[src/rtl/trap_seq_ctrl.sv]
// Trap/MRET/branch redirect sequencer; TRAP_SEQ_CTRL_DRAIN_TIMEOUT_EN adds a DRAIN watchdog.
// Latency: branch redirect 1 cycle, MRET redirect 2 cycles, trap redirect 4 + extra DRAIN cycles.
// Backpressure: events outside IDLE are dropped; mem_busy holds the sequence in DRAIN.
module trap_seq_ctrl #(
    parameter int DRAIN_MAX = 16
) (
    input  logic        clk,
    input  logic        rst,
    input  logic        exc_valid,
    input  logic [5:0]  exc_code,
    input  logic [31:0] exc_pc,
    input  logic        mret_req,
    input  logic        br_jmp_flag,
    input  logic [31:0] br_target,
    input  logic [31:0] mtvec,
    input  logic [31:0] mepc_in,
    input  logic        mem_busy,
    output logic        flush,
    output logic        stall_fetch,
    output logic        redirect_valid,
    output logic [31:0] redirect_pc,
    output logic        csr_trap_we,
    output logic [31:0] csr_mepc,
    output logic [4:0]  csr_mcause,
    output logic        mret_done,
    output logic        busy,
    output logic        drain_timeout
);

    typedef enum logic [2:0] {
        IDLE     = 3'd0,
        FLUSH    = 3'd1,
        DRAIN    = 3'd2,
        COMMIT   = 3'd3,
        REDIRECT = 3'd4
    } state_t;

    state_t state;
    logic   is_mret;

    generate
        if (DRAIN_MAX < 2 || DRAIN_MAX > 255) begin : g_bad_drain_max
            $error("trap_seq_ctrl: DRAIN_MAX must be in 2..255");
        end
    endgenerate

    // Bit 5 of the code only qualifies exc_valid upstream; mtvec mode bits are ignored.
    logic unused_bits;
    assign unused_bits = ^{exc_code[5], mtvec[1:0]};

`ifdef TRAP_SEQ_CTRL_DRAIN_TIMEOUT_EN
    localparam logic [7:0] DRAIN_LAST = 8'(DRAIN_MAX);
    logic [7:0] drain_cnt;
`else
    assign drain_timeout = 1'b0;
`endif

    always_ff @(posedge clk or posedge rst) begin
        if (rst) begin
            state          <= IDLE;
            is_mret        <= 1'b0;
            flush          <= 1'b0;
            stall_fetch    <= 1'b0;
            redirect_valid <= 1'b0;
            redirect_pc    <= '0;
            csr_trap_we    <= 1'b0;
            csr_mepc       <= '0;
            csr_mcause     <= '0;
            mret_done      <= 1'b0;
            busy           <= 1'b0;
`ifdef TRAP_SEQ_CTRL_DRAIN_TIMEOUT_EN
            drain_cnt      <= '0;
            drain_timeout  <= 1'b0;
`endif
        end else begin
            flush          <= 1'b0;
            redirect_valid <= 1'b0;
            csr_trap_we    <= 1'b0;
            mret_done      <= 1'b0;
            case (state)
                IDLE: begin
                    if (exc_valid) begin
                        state       <= FLUSH;
                        is_mret     <= 1'b0;
                        flush       <= 1'b1;
                        stall_fetch <= 1'b1;
                        busy        <= 1'b1;
                        csr_mepc    <= exc_pc;
                        csr_mcause  <= exc_code[4:0];
                    end else if (mret_req) begin
                        state       <= FLUSH;
                        is_mret     <= 1'b1;
                        flush       <= 1'b1;
                        stall_fetch <= 1'b1;
                        busy        <= 1'b1;
                    end else if (br_jmp_flag) begin
                        // Branches redirect in one shot without leaving IDLE.
                        flush          <= 1'b1;
                        redirect_valid <= 1'b1;
                        redirect_pc    <= br_target;
                    end
                end
                FLUSH: begin
                    if (is_mret) begin
                        state          <= REDIRECT;
                        redirect_valid <= 1'b1;
                        redirect_pc    <= mepc_in;
                        mret_done      <= 1'b1;
                    end else begin
                        state <= DRAIN;
`ifdef TRAP_SEQ_CTRL_DRAIN_TIMEOUT_EN
                        drain_cnt <= '0;
`endif
                    end
                end
                DRAIN: begin
`ifdef TRAP_SEQ_CTRL_DRAIN_TIMEOUT_EN
                    drain_cnt <= drain_cnt + 8'd1;
                    if (!mem_busy) begin
                        state       <= COMMIT;
                        csr_trap_we <= 1'b1;
                    end else if (drain_cnt + 8'd1 == DRAIN_LAST) begin
                        state         <= COMMIT;
                        csr_trap_we   <= 1'b1;
                        drain_timeout <= 1'b1;
                    end
`else
                    if (!mem_busy) begin
                        state       <= COMMIT;
                        csr_trap_we <= 1'b1;
                    end
`endif
                end
                COMMIT: begin
                    state          <= REDIRECT;
                    redirect_valid <= 1'b1;
                    redirect_pc    <= {mtvec[31:2], 2'b00};
                end
                REDIRECT: begin
                    state       <= IDLE;
                    stall_fetch <= 1'b0;
                    busy        <= 1'b0;
                end
                default: begin
                    state       <= IDLE;
                    stall_fetch <= 1'b0;
                    busy        <= 1'b0;
                end
            endcase
        end
    end

endmodule

[config.mk]
export PLATFORM = ihp-sg13g2
export DESIGN_NAME = trap_seq_ctrl
export DESIGN_NICKNAME = d
export VERILOG_FILES = /design/src/rtl/trap_seq_ctrl.sv
export SDC_FILE = /design/constraint.sdc
export NUM_CORES = 1
export LEC_CHECK = 0
export BUFFER_PORTS_ARGS = -buffer_cell sg13g2_buf_4
export CORE_UTILIZATION = 47
export CTS_BUF_LIST = sg13g2_buf_4 sg13g2_buf_8 sg13g2_buf_16
export CTS_CLUSTER_DIAMETER = 40
export DETAILED_ROUTE_END_ITERATION = 6
export MAX_ROUTING_LAYER = Metal4
export PLACE_DENSITY = 0.82
export SYNTH_ARGS = -nofsm -noshare
export SYNTH_HDL_FRONTEND = slang
export SYNTH_SLANG_ARGS = --single-unit
export TNS_END_PERCENT = 100
[constraint.sdc]
create_clock -name clk -period 1.8 [get_ports clk]
set_input_delay 0.09 -clock clk [delete_from_list [all_inputs] [get_ports clk]]
set_output_delay 0.09 -clock clk [all_outputs]
set_load 0.05 [all_outputs]
==> reports/qor.yml, run 1 <==
cp-end-kind: "flip-flop"
skew_ps: 10.36
metal2_length_mm: 14.42
clock_sinks: 78
synth_area_leader_cell: "dfrbpq_1"
coreArea_um2: 14010
setup_tns_ps: 0
route.metal3.wl_mm: 7.703
cp-endpoint: "redirect_pc[19]"
synth.area.top_cells: "dfrbpq_1, mux2_1, o21ai_1, a21oi_1, and2_1"
cp_num_buf_inv: 5
yosysSeqAreaShare_pct: 56.45
fillers: 383
num_tap_cells: 0
worstPathRequired_ps: 2140
initial_utilization_pct: 48.34
syn_nets: 465
nNetsFinal: 825
htree_levels: 4
dr_wl_metal4_mm: 1.468
syn_area_um2: 6770
overflow: 0
die_y_um: 155.0
grt_antenna_before_repair: 0
diodes: 0
worstSetupStartpoint: "state[0]"
status: "finished with violations"
finalMaxSlewViolations: 0
p_leak_uw: 0.2722
gp_congestion: 0.7095
r2r_start: "state[0]"
synth_top_area_share_pct: 56.45
cp_top_family: "buffers and inverters"
wire_per_inst_um: 34.44
synth-seq-cells: 78
reg2reg_depth: 9
drive_above_1_share_pct: 35.62
ios: 216
grt_pass1_wl_mm: 33.49
violations: "fanout limit"
viasPerCell: 5.934
slowest_delay_ps: 410
worstPathCellList: "nand2b_1, buf_2, buf_1, buf_2, buf_2, nand2_1, o21ai_1, dlygate4sd3_1, mux2_1"
dr.pass1.iters: 4
clkTransAtPathRegs_ps: 40
path_common_cell: "buf_2"
clockRootBuffer: "buf_4"
r2r_slack_ps: 90
grt_pass1_vias: 4058
arrival_ps: 2050
hp-class: "in2reg"
worstSetupPathType: "reg2reg"
ant_nets: 0
period_share_pct: 95.12
num_vias: 4065
grt.total_usage_pct: 17.95
cts_made_buffers: 17
critPathLaunchType: "flip-flop"
layout_min_cycle_time_ps: 1712
cts_setup_buffers: 0
fmax_mhz: 584.1
max_cap_violations: 0
crit_fanout: 8
area_growth_syn_to_layout_pct: 82.10
drt_iter0_drc: 251
final_common_cell: "buf_4"
dp_hpwl_mm: 14.81
die_w_um: 155.0
rows: 31
avgSynthCellArea_um2: 20.83
finalHoldViolations: 0
rsz0062_at_grt: "no"
port_buffers: 211
tightest_slew_ps: 327.5
yosys_most_used_dff: "dfrbpq_1"
place_area_um2: 9798
drc_errors: 0
dieArea_um2: 24030
netlist_instances: 325
cts_tree: "done"
yosysWarnings: 1
cpMaxStageDelayCell: "dlygate4sd3_1"
cp.depth: 9
grt_max_degree: 17
drv_fanout: 1
clockBufferDepth: 2
mostFrequentLayoutCells: "buf_4, dlygate4sd3_1, dfrbpq_1, mux2_1, nand2_1"
peakVddDrop_mv: 12.50
ys_types: 22
finalPower_uw: 10750
setup_viol: 0
power_density_nw_per_um2: 871.8
postLayoutCellArea_um2: 12330
clk_latency_ps: 460
routed_wl_mm: 23.59
relSlewSlack_pct: 86.94
r2r_end: "redirect_pc[19]"
==> through the flow <==
| stage | worst slack [ps] | instances | hold slack [ps] | util (%) |
|---|---|---|---|---|
| after floorplan | 147.6 | 325 | 146.3 | - |
| after global placement | 456.1 | 558 | 225.1 | 69.96 |
| after detailed placement | 439.0 | 558 | 234.7 | 69.96 |
| after CTS | 48.53 | 685 | 135.3 | 87.91 |
| after global routing | 3.408 | 685 | 123.7 | 88.02 |
| final | 87.82 | 685 | 142.2 | 88.02 |
==> logic make-up (layout without fill, tap and decap cells) <==
kind of cell,after synthesis,count (layout),synth area share (%)
mux,69,69,18.49
buf+inv,28,388,5.923
compound gates,67,67,9.005
flops,78,78,56.45
simple gates,82,82,10.02
other cells,1,1,0.1072
==> flip-flops by register name (all words and copies together) (netlist names) <==
| register | cells |
|---|---|
| redirect_pc | 32 |
| redirect_valid | 1 |
| csr_trap_we | 1 |
| mret_done | 1 |
| busy | 1 |
| is_mret | 1 |
| csr_mcause | 5 |
| csr_mepc | 32 |
| state | 3 |
| flush | 1 |
==> routing by layer <==
metal	GRT usage [%]	share of wire, %
Metal3	14.87	33
Metal2	38.90	61
Metal5	-	0
Metal4	1.010	6.2
==> how the worst min path moves through the flow <==
stage                   from     endpoint  slack [ps]  cells past startpoint
floorplan           mem_busy  csr_trap_we         150                      1
global placement    mem_busy  csr_trap_we         230                      2
detailed placement  mem_busy  csr_trap_we         230                      2
CTS                 mem_busy  csr_trap_we         140                      3
global route        mem_busy  csr_trap_we         120                      3
finish              mem_busy  csr_trap_we         140                      3
==> repair_timing <==
item	4_1_cts	5_1_grt
hold endpoints to repair	78	0
resized for setup	0	8
setup endpoints to repair	0	11
hold buffers	108	0
==> tightest hold or removal path: stages <==
cell and delay (ps):
dlygate4sd3_1 350, buf_4 90, nor4_1 30
==> report_power, final <==
part	switching, uW	internal [uW]	total (uW)
registers	392	3540	3930
logic	2600	2260	4870
clock network	591	1360	1950
==> cell usage after synthesis (2+ instances only) <==
cell      instances
mux2_1           69
nor3_1            2
o21ai_1          34
buf_1            14
buf_16            3
and2_1           30
buf_8             5
dfrbpq_1         78
nor2_1            7
a21oi_1          32
inv_1             4
nand2_1          37
==> layout make-up <==
cell class	count	area [um2]	area share, %
Tie cell	1	7.258	0.05888
Clock buffer	17	740.3	6.005
Inverter	4	23.59	0.1913
Clock inverter	2	10.89	0.08831
Sequential cell	78	3823	31.01
Multi-Input combinational cell	218	2540	20.61
Timing Repair Buffer	365	5182	42.04
Note: power is estimated with default switching activity, not from simulation.
==> run 2: changes to the inputs <==
--- a/config.mk
+++ b/config.mk
@@ -5,13 +5,15 @@
 export SDC_FILE = /design/constraint.sdc
 export NUM_CORES = 1
 export LEC_CHECK = 0
-export BUFFER_PORTS_ARGS = -buffer_cell sg13g2_buf_4
+export BUFFER_PORTS_ARGS = -buffer_cell sg13g2_buf_2
+export CORE_MARGIN = 22
 export CORE_UTILIZATION = 47
 export CTS_BUF_LIST = sg13g2_buf_4 sg13g2_buf_8 sg13g2_buf_16
 export CTS_CLUSTER_DIAMETER = 40
 export DETAILED_ROUTE_END_ITERATION = 6
 export MAX_ROUTING_LAYER = Metal4
 export PLACE_DENSITY = 0.82
+export SKIP_CTS_REPAIR_TIMING = 1
 export SYNTH_ARGS = -nofsm -noshare
 export SYNTH_HDL_FRONTEND = slang
 export SYNTH_SLANG_ARGS = --single-unit
==> reports/qor.yml, run 2 (synthesis results as in run 1) <==
status: "finished with violations"
violations: "hold timing, fanout limit"
initial_utilization_pct: 48.34  # unchanged
drc_errors: 0  # unchanged
clock_sinks: 78  # unchanged
area_growth_syn_to_layout_pct: 63.04
power_density_nw_per_um2: 888.1  # +1.9%
fin_worst_hold_slack_ps: -11.82  # -154.0 ps
fillers: 498  # +30%
drt_iter0_drc: 224  # -11%
diodes: 0  # unchanged
grt_antenna_before_repair: 0  # unchanged
ant_nets: 0  # unchanged
dieArea_um2: 26900  # +12%
tightest_slew_ps: 321.3  # -6.168 ps
num_tap_cells: 0  # unchanged
fmax_mhz: 589.2  # +0.89%
coreArea_um2: 14010  # unchanged
place_area_um2: 8637  # -12%
finalHoldViolations: 4  # +4
setup_viol: 0  # unchanged
clkTransAtPathRegs_ps: 30  # about the same
die_y_um: 164.0  # +5.8%
worstSetupStartpoint: "state[1]"
clockBufferDepth: 2  # unchanged
grt_max_degree: 17  # unchanged
peakVddDrop_mv: 13.00  # +4.0%
dr_wl_metal4_mm: 1.095  # -25%
multi_input_area_um2: 2540  # unchanged
reg2reg_depth: 8  # -1
clk_latency_ps: 450  # about the same
final_common_cell: "buf_2"
reg_top3: "csr_mepc (32), redirect_pc (32), csr_mcause (5)"
finalPower_uw: 9802  # -8.8%
clockRootBuffer: "buf_4"
skew_ps: 4.945  # -5.414 ps
nNetsFinal: 816  # -1.1%
grt.total_usage_pct: 12.18  # -5.8 points
min-delay-start: "mepc_in[4]"
relSlewSlack_pct: 87.19  # +0.25 points
wire_per_inst_um: 31.57  # -8.3%
drive_above_1_share_pct: 34.62  # -1.0 points
period_share_pct: 94.29  # -0.84 points
viasPerCell: 5.611  # -5.4%
finalMaxSlewViolations: 0  # unchanged
route.metal3.wl_mm: 7.056  # -8.4%
layout_min_cycle_time_ps: 1697  # -15.05 ps
dr.pass1.iters: 4  # unchanged
port_buffers: 211  # unchanged
gp_congestion: 0.7256  # +2.3%
grt_pass1_vias: 3315  # -18%
holdPathEnd: "redirect_pc[4]"
cp-end-kind: "flip-flop"
r2r_slack_ps: 100  # +20 ps
fin_ws_ps: 102.9  # +15.05 ps
p_leak_uw: 0.3131  # +15%
r2r_end: "redirect_pc[7]"
metal2_length_mm: 13.19  # -8.5%
num_vias: 3793  # -6.7%
worstPathRequired_ps: 2130  # about the same
ios: 216  # unchanged
mostFrequentLayoutCells: "buf_2, dlygate4sd3_1, dfrbpq_1, mux2_1, buf_1"
regArea_um2: 3821  # about the same
cts_tree: "done"
fin_cells: 676  # -1.3%
critPathLaunchType: "flip-flop"
r2r_start: "state[1]"
dp_hpwl_mm: 15.05  # +1.6%
arrival_ps: 2030  # -20 ps
cts_made_buffers: 17  # unchanged
overflow: 0  # unchanged
dp_slack_ps: 373.2  # -65.75 ps
rows: 31  # unchanged
grt_pass1_wl_mm: 25.40  # -24%
hp-class: "in2reg"
htree_levels: 4  # unchanged
routed_wl_mm: 21.34  # -9.5%
placed_cells: 556  # -0.36%
max_cap_violations: 0  # unchanged
die_w_um: 164.0  # +5.8%
whs_path_depth: 4  # +1
drv_fanout: 1  # unchanged
worstSetupPathType: "reg2reg"
postLayoutCellArea_um2: 11040  # -10%
crit_fanout: 8  # unchanged
run 2: changes by cell type in the layout (fill, tap and decap cells not counted), moves of 6 or more:
cell / delta
buf_1: +6
buf_4: -210
buf_2: +202
dlygate4sd3_1: -7
run 2: layout make-up:
cell class	count	share of cell area [%]
sequential	78	34.62
clock buffer	17	6.707
multi-input combinational	218	23.01
tie	1	0.06576
timing repair buffer	356	35.30
inverter	4	0.1973
clock inverter	2	0.09864
run 2: power breakdown:
group / switching (uW) / internal, uW / total (uW)
Clock: 544 / 1360 / 1900
Combinational: 2450 / 1600 / 4050
Sequential: 310 / 3540 / 3850
run 2: metrics by stage:
step | util [%] | hold WS, ps | setup TNS, ps
after floorplan | - | 146.3 | 0
after global placement | 61.67 | 229.6 | 0
after detailed placement | 61.67 | 228.5 | 0
after CTS | 67.03 | -235.0 | 0
after global routing | 78.81 | 7.457 | -0.5613
final | 78.81 | -11.82 | 0
run 2: critical path, cell delays in order (launching register included):
cell           delay, ps
dfrbpq_1             280
buf_1                180
inv_1                160
buf_1                150
buf_1                150
a21oi_1               90
o21ai_1               70
dlygate4sd3_1        390
mux2_1               110
run 2: layer usage:
metal	track usage (%)	share of wire (%)
Metal4	0	5.1
Metal3	11.35	33
Metal2	25.44	62
Metal5	-	0
run 2: worst max path at each step:
stage,to,slack [ps],depth (start not counted)
after global placement,redirect_pc[17],450,8
after floorplan,busy,150,1
final,redirect_pc[7],100,8
after CTS,redirect_pc[17],340,8
after global routing,redirect_pc[7],-0.6,8
after detailed placement,redirect_pc[17],370,8
==> run 3: changes to the inputs <==
--- a/config.mk
+++ b/config.mk
@@ -7,12 +7,12 @@
 export LEC_CHECK = 0
 export BUFFER_PORTS_ARGS = -buffer_cell sg13g2_buf_2
 export CORE_MARGIN = 22
-export CORE_UTILIZATION = 47
+export CORE_UTILIZATION = 38
 export CTS_BUF_LIST = sg13g2_buf_4 sg13g2_buf_8 sg13g2_buf_16
 export CTS_CLUSTER_DIAMETER = 40
 export DETAILED_ROUTE_END_ITERATION = 6
 export MAX_ROUTING_LAYER = Metal4
-export PLACE_DENSITY = 0.82
+export PLACE_DENSITY = 0.68
 export SKIP_CTS_REPAIR_TIMING = 1
 export SYNTH_ARGS = -nofsm -noshare
 export SYNTH_HDL_FRONTEND = slang
==> reports/qor.yml, run 3 (synthesis results as in run 1) <==
initial_utilization_pct: 38.48  # -9.9 points
cts_tree: "done"
grt_pass1_wl_mm: 25.81  # +1.6%
final_common_cell: "buf_2"
p_leak_uw: 0.5257  # +68%
grt.metal4_usage_pct: 0  # unchanged
max_cap_violations: 0  # unchanged
num_vias: 3668  # -3.3%
drive_above_1_share_pct: 34.75  # +0.14 points
power_frac_seq_pct: 38.1  # -1.1 points
clockBufferDepth: 2  # unchanged
ios: 216  # unchanged
drv_fanout: 1  # unchanged
dp_hpwl_mm: 15.13  # +0.55%
cp-end-kind: "flip-flop"
crit_fanout: 7  # -1
sw_frac_of_total_pct: 33.41  # -0.32 points
drc_errors: 0  # unchanged
violations: "hold timing, fanout limit"
num_tap_cells: 0  # unchanged
fmax_mhz: 606.3  # +2.9%
rsz0062_at_grt: "no"
grt_antenna_before_repair: 0  # unchanged
pwr-share-clk_pct: 19.2  # -0.2 points
status: "finished with violations"
grt-busiest-layer: "Metal2"
coreArea_um2: 17590  # +26%
clkTransAtPathRegs_ps: 40  # about the same
dr.pass1.iters: 4  # unchanged
grt.total_usage_pct: 10.57  # -1.6 points
p_sw_uw: 3362  # +1.7%
grt_pass1_vias: 3388  # +2.2%
gp_congestion: 0.7191  # -0.90%
area_growth_syn_to_layout_pct: 63.95
dieArea_um2: 31500  # +17%
diodes: 0  # unchanged
peakVddDrop_mv: 10.14  # -22%
viasPerCell: 5.378  # -4.1%
power_density_nw_per_um2: 906.5  # +2.1%
cts_made_buffers: 17  # unchanged
setup_tns_ps: 0  # unchanged
ant_nets: 0  # unchanged
skew_ps: 11.11  # +6.169 ps
p_comb_share_pct: 42.6  # +1.2 points
cpMaxStageDelayCell: "dlygate4sd3_1"
worstPathCellList: "nand2b_1, buf_1, buf_1, buf_1, nand2_1, o21ai_1, dlygate4sd3_1, mux2_1"
grt_use_metal2_pct: 21.10  # -4.3 points
nNetsFinal: 822  # +0.74%
port_buffers: 211  # unchanged
internal_power_uw: 6699  # +3.1%
worstSetupPathType: "reg2reg"
hp-class: "in2reg"
arrival_ps: 1980  # -50 ps
setup_viol: 0  # unchanged
fin_worst_hold_slack_ps: -13.47  # -1.649 ps
period_share_pct: 91.64  # -2.6 points
relSlewSlack_pct: 86.91  # -0.28 points
clock_sinks: 78  # unchanged
grtUsagemetal3_pct: 10.61  # -0.74 points
critPathLaunchType: "flip-flop"
mostFrequentLayoutCells: "buf_2, dlygate4sd3_1, dfrbpq_1, mux2_1, buf_1"
clockRootBuffer: "buf_4"
overflow: 0  # unchanged
htree_levels: 4  # unchanged
finalHoldViolations: 4  # unchanged
finalPower_uw: 10060  # +2.6%
die_y_um: 177.5  # +8.2%
tightest_slew_ps: 328.3  # +7.003 ps
finalMaxSlewViolations: 0  # unchanged
drt_iter0_drc: 139  # -38%
clk_latency_ps: 460  # about the same
rows: 35  # +13%
routed_wl_mm: 20.96  # -1.8%
wire_per_inst_um: 30.73  # -2.6%
grt_max_degree: 17  # unchanged
path_common_cell: "buf_1"
slowest_delay_ps: 390  # about the same
die_w_um: 177.5  # +8.2%
worstPathRequired_ps: 2130  # about the same
reg_top3: "csr_mepc (32), redirect_pc (32), csr_mcause (5)"
layout_min_cycle_time_ps: 1649  # -47.69 ps
run 3: changes by cell type in the layout (fill, tap and decap cells not counted):
| cell | previous run | this run |
|---|---|---|
| buf_2 | 214 | 218 |
| dlygate4sd3_1 | 101 | 103 |
| buf_1 | 40 | 41 |
| buf_4 | 2 | 1 |
run 3: through the flow:
stage                     instance area [um2]  std cells  setup WS, ps  util, %
after floorplan                          6770        325         147.6        -
after global placement                   8666        560         403.8    49.26
after detailed placement                 8666        560         334.0    49.26
after CTS                                9417        579         317.8    53.53
after global routing                    11100        682         39.38    63.09
final                                   11100        682         150.5    63.09
run 3: area by class of cell:
cell class / instances / area (um2)
fill: 822 / 6492
timing repair buffer: 362 / 3957
sequential: 78 / 3821
multi-input combinational: 218 / 2540
clock buffer: 17 / 740.3
inverter: 4 / 21.77
clock inverter: 2 / 10.89
tie: 1 / 7.258
run 3: layer usage:
layer	part of all wire, %	routed length, um	up-vias
Metal5	0	0	-
Metal3	35	7353	94
Metal1	-	-	1890
Metal4	2.8	577	0
Metal2	62	13030	1684
run 3: worst max-delay path: cells and delay by family, from the launching register on:
family | cells | cell delay (ps)
AOI/OAI and AO/OA | 1 | 50
buffers and inverters | 4 | 830
DFF | 1 | 260
muxes | 1 | 120
and+or+nand+nor | 2 | 270
run 3: final timing paths:
path | from | end | slack (ps) | depth (start not counted)
worst max-delay path | state[0] | redirect_pc[6] | 150 | 8
worst max register to register | state[0] | redirect_pc[6] | 150 | 8
worst min register to register | is_mret | mret_done | 300 | 2
worst min-delay path | mepc_in[30] | redirect_pc[30] | -10 | 4
min in group asynchronous | rst | redirect_pc[14] | 360 | 3
max in group asynchronous | rst | csr_mepc[25] | 940 | 5
run 3: power groups by stage:
| stage | Clock [uW] | Combinational (uW) | Sequential, uW |
|---|---|---|---|
| 2_1_floorplan | 0 | 1580 | 5120 |
| 3_3_place_gp | 0 | 3790 | 3820 |
| 3_5_place_dp | 0 | 3830 | 3840 |
| 4_1_cts | 1950 | 3840 | 3820 |
| 5_1_grt | 2030 | 4550 | 3910 |
| 6_report | 1930 | 4290 | 3840 |
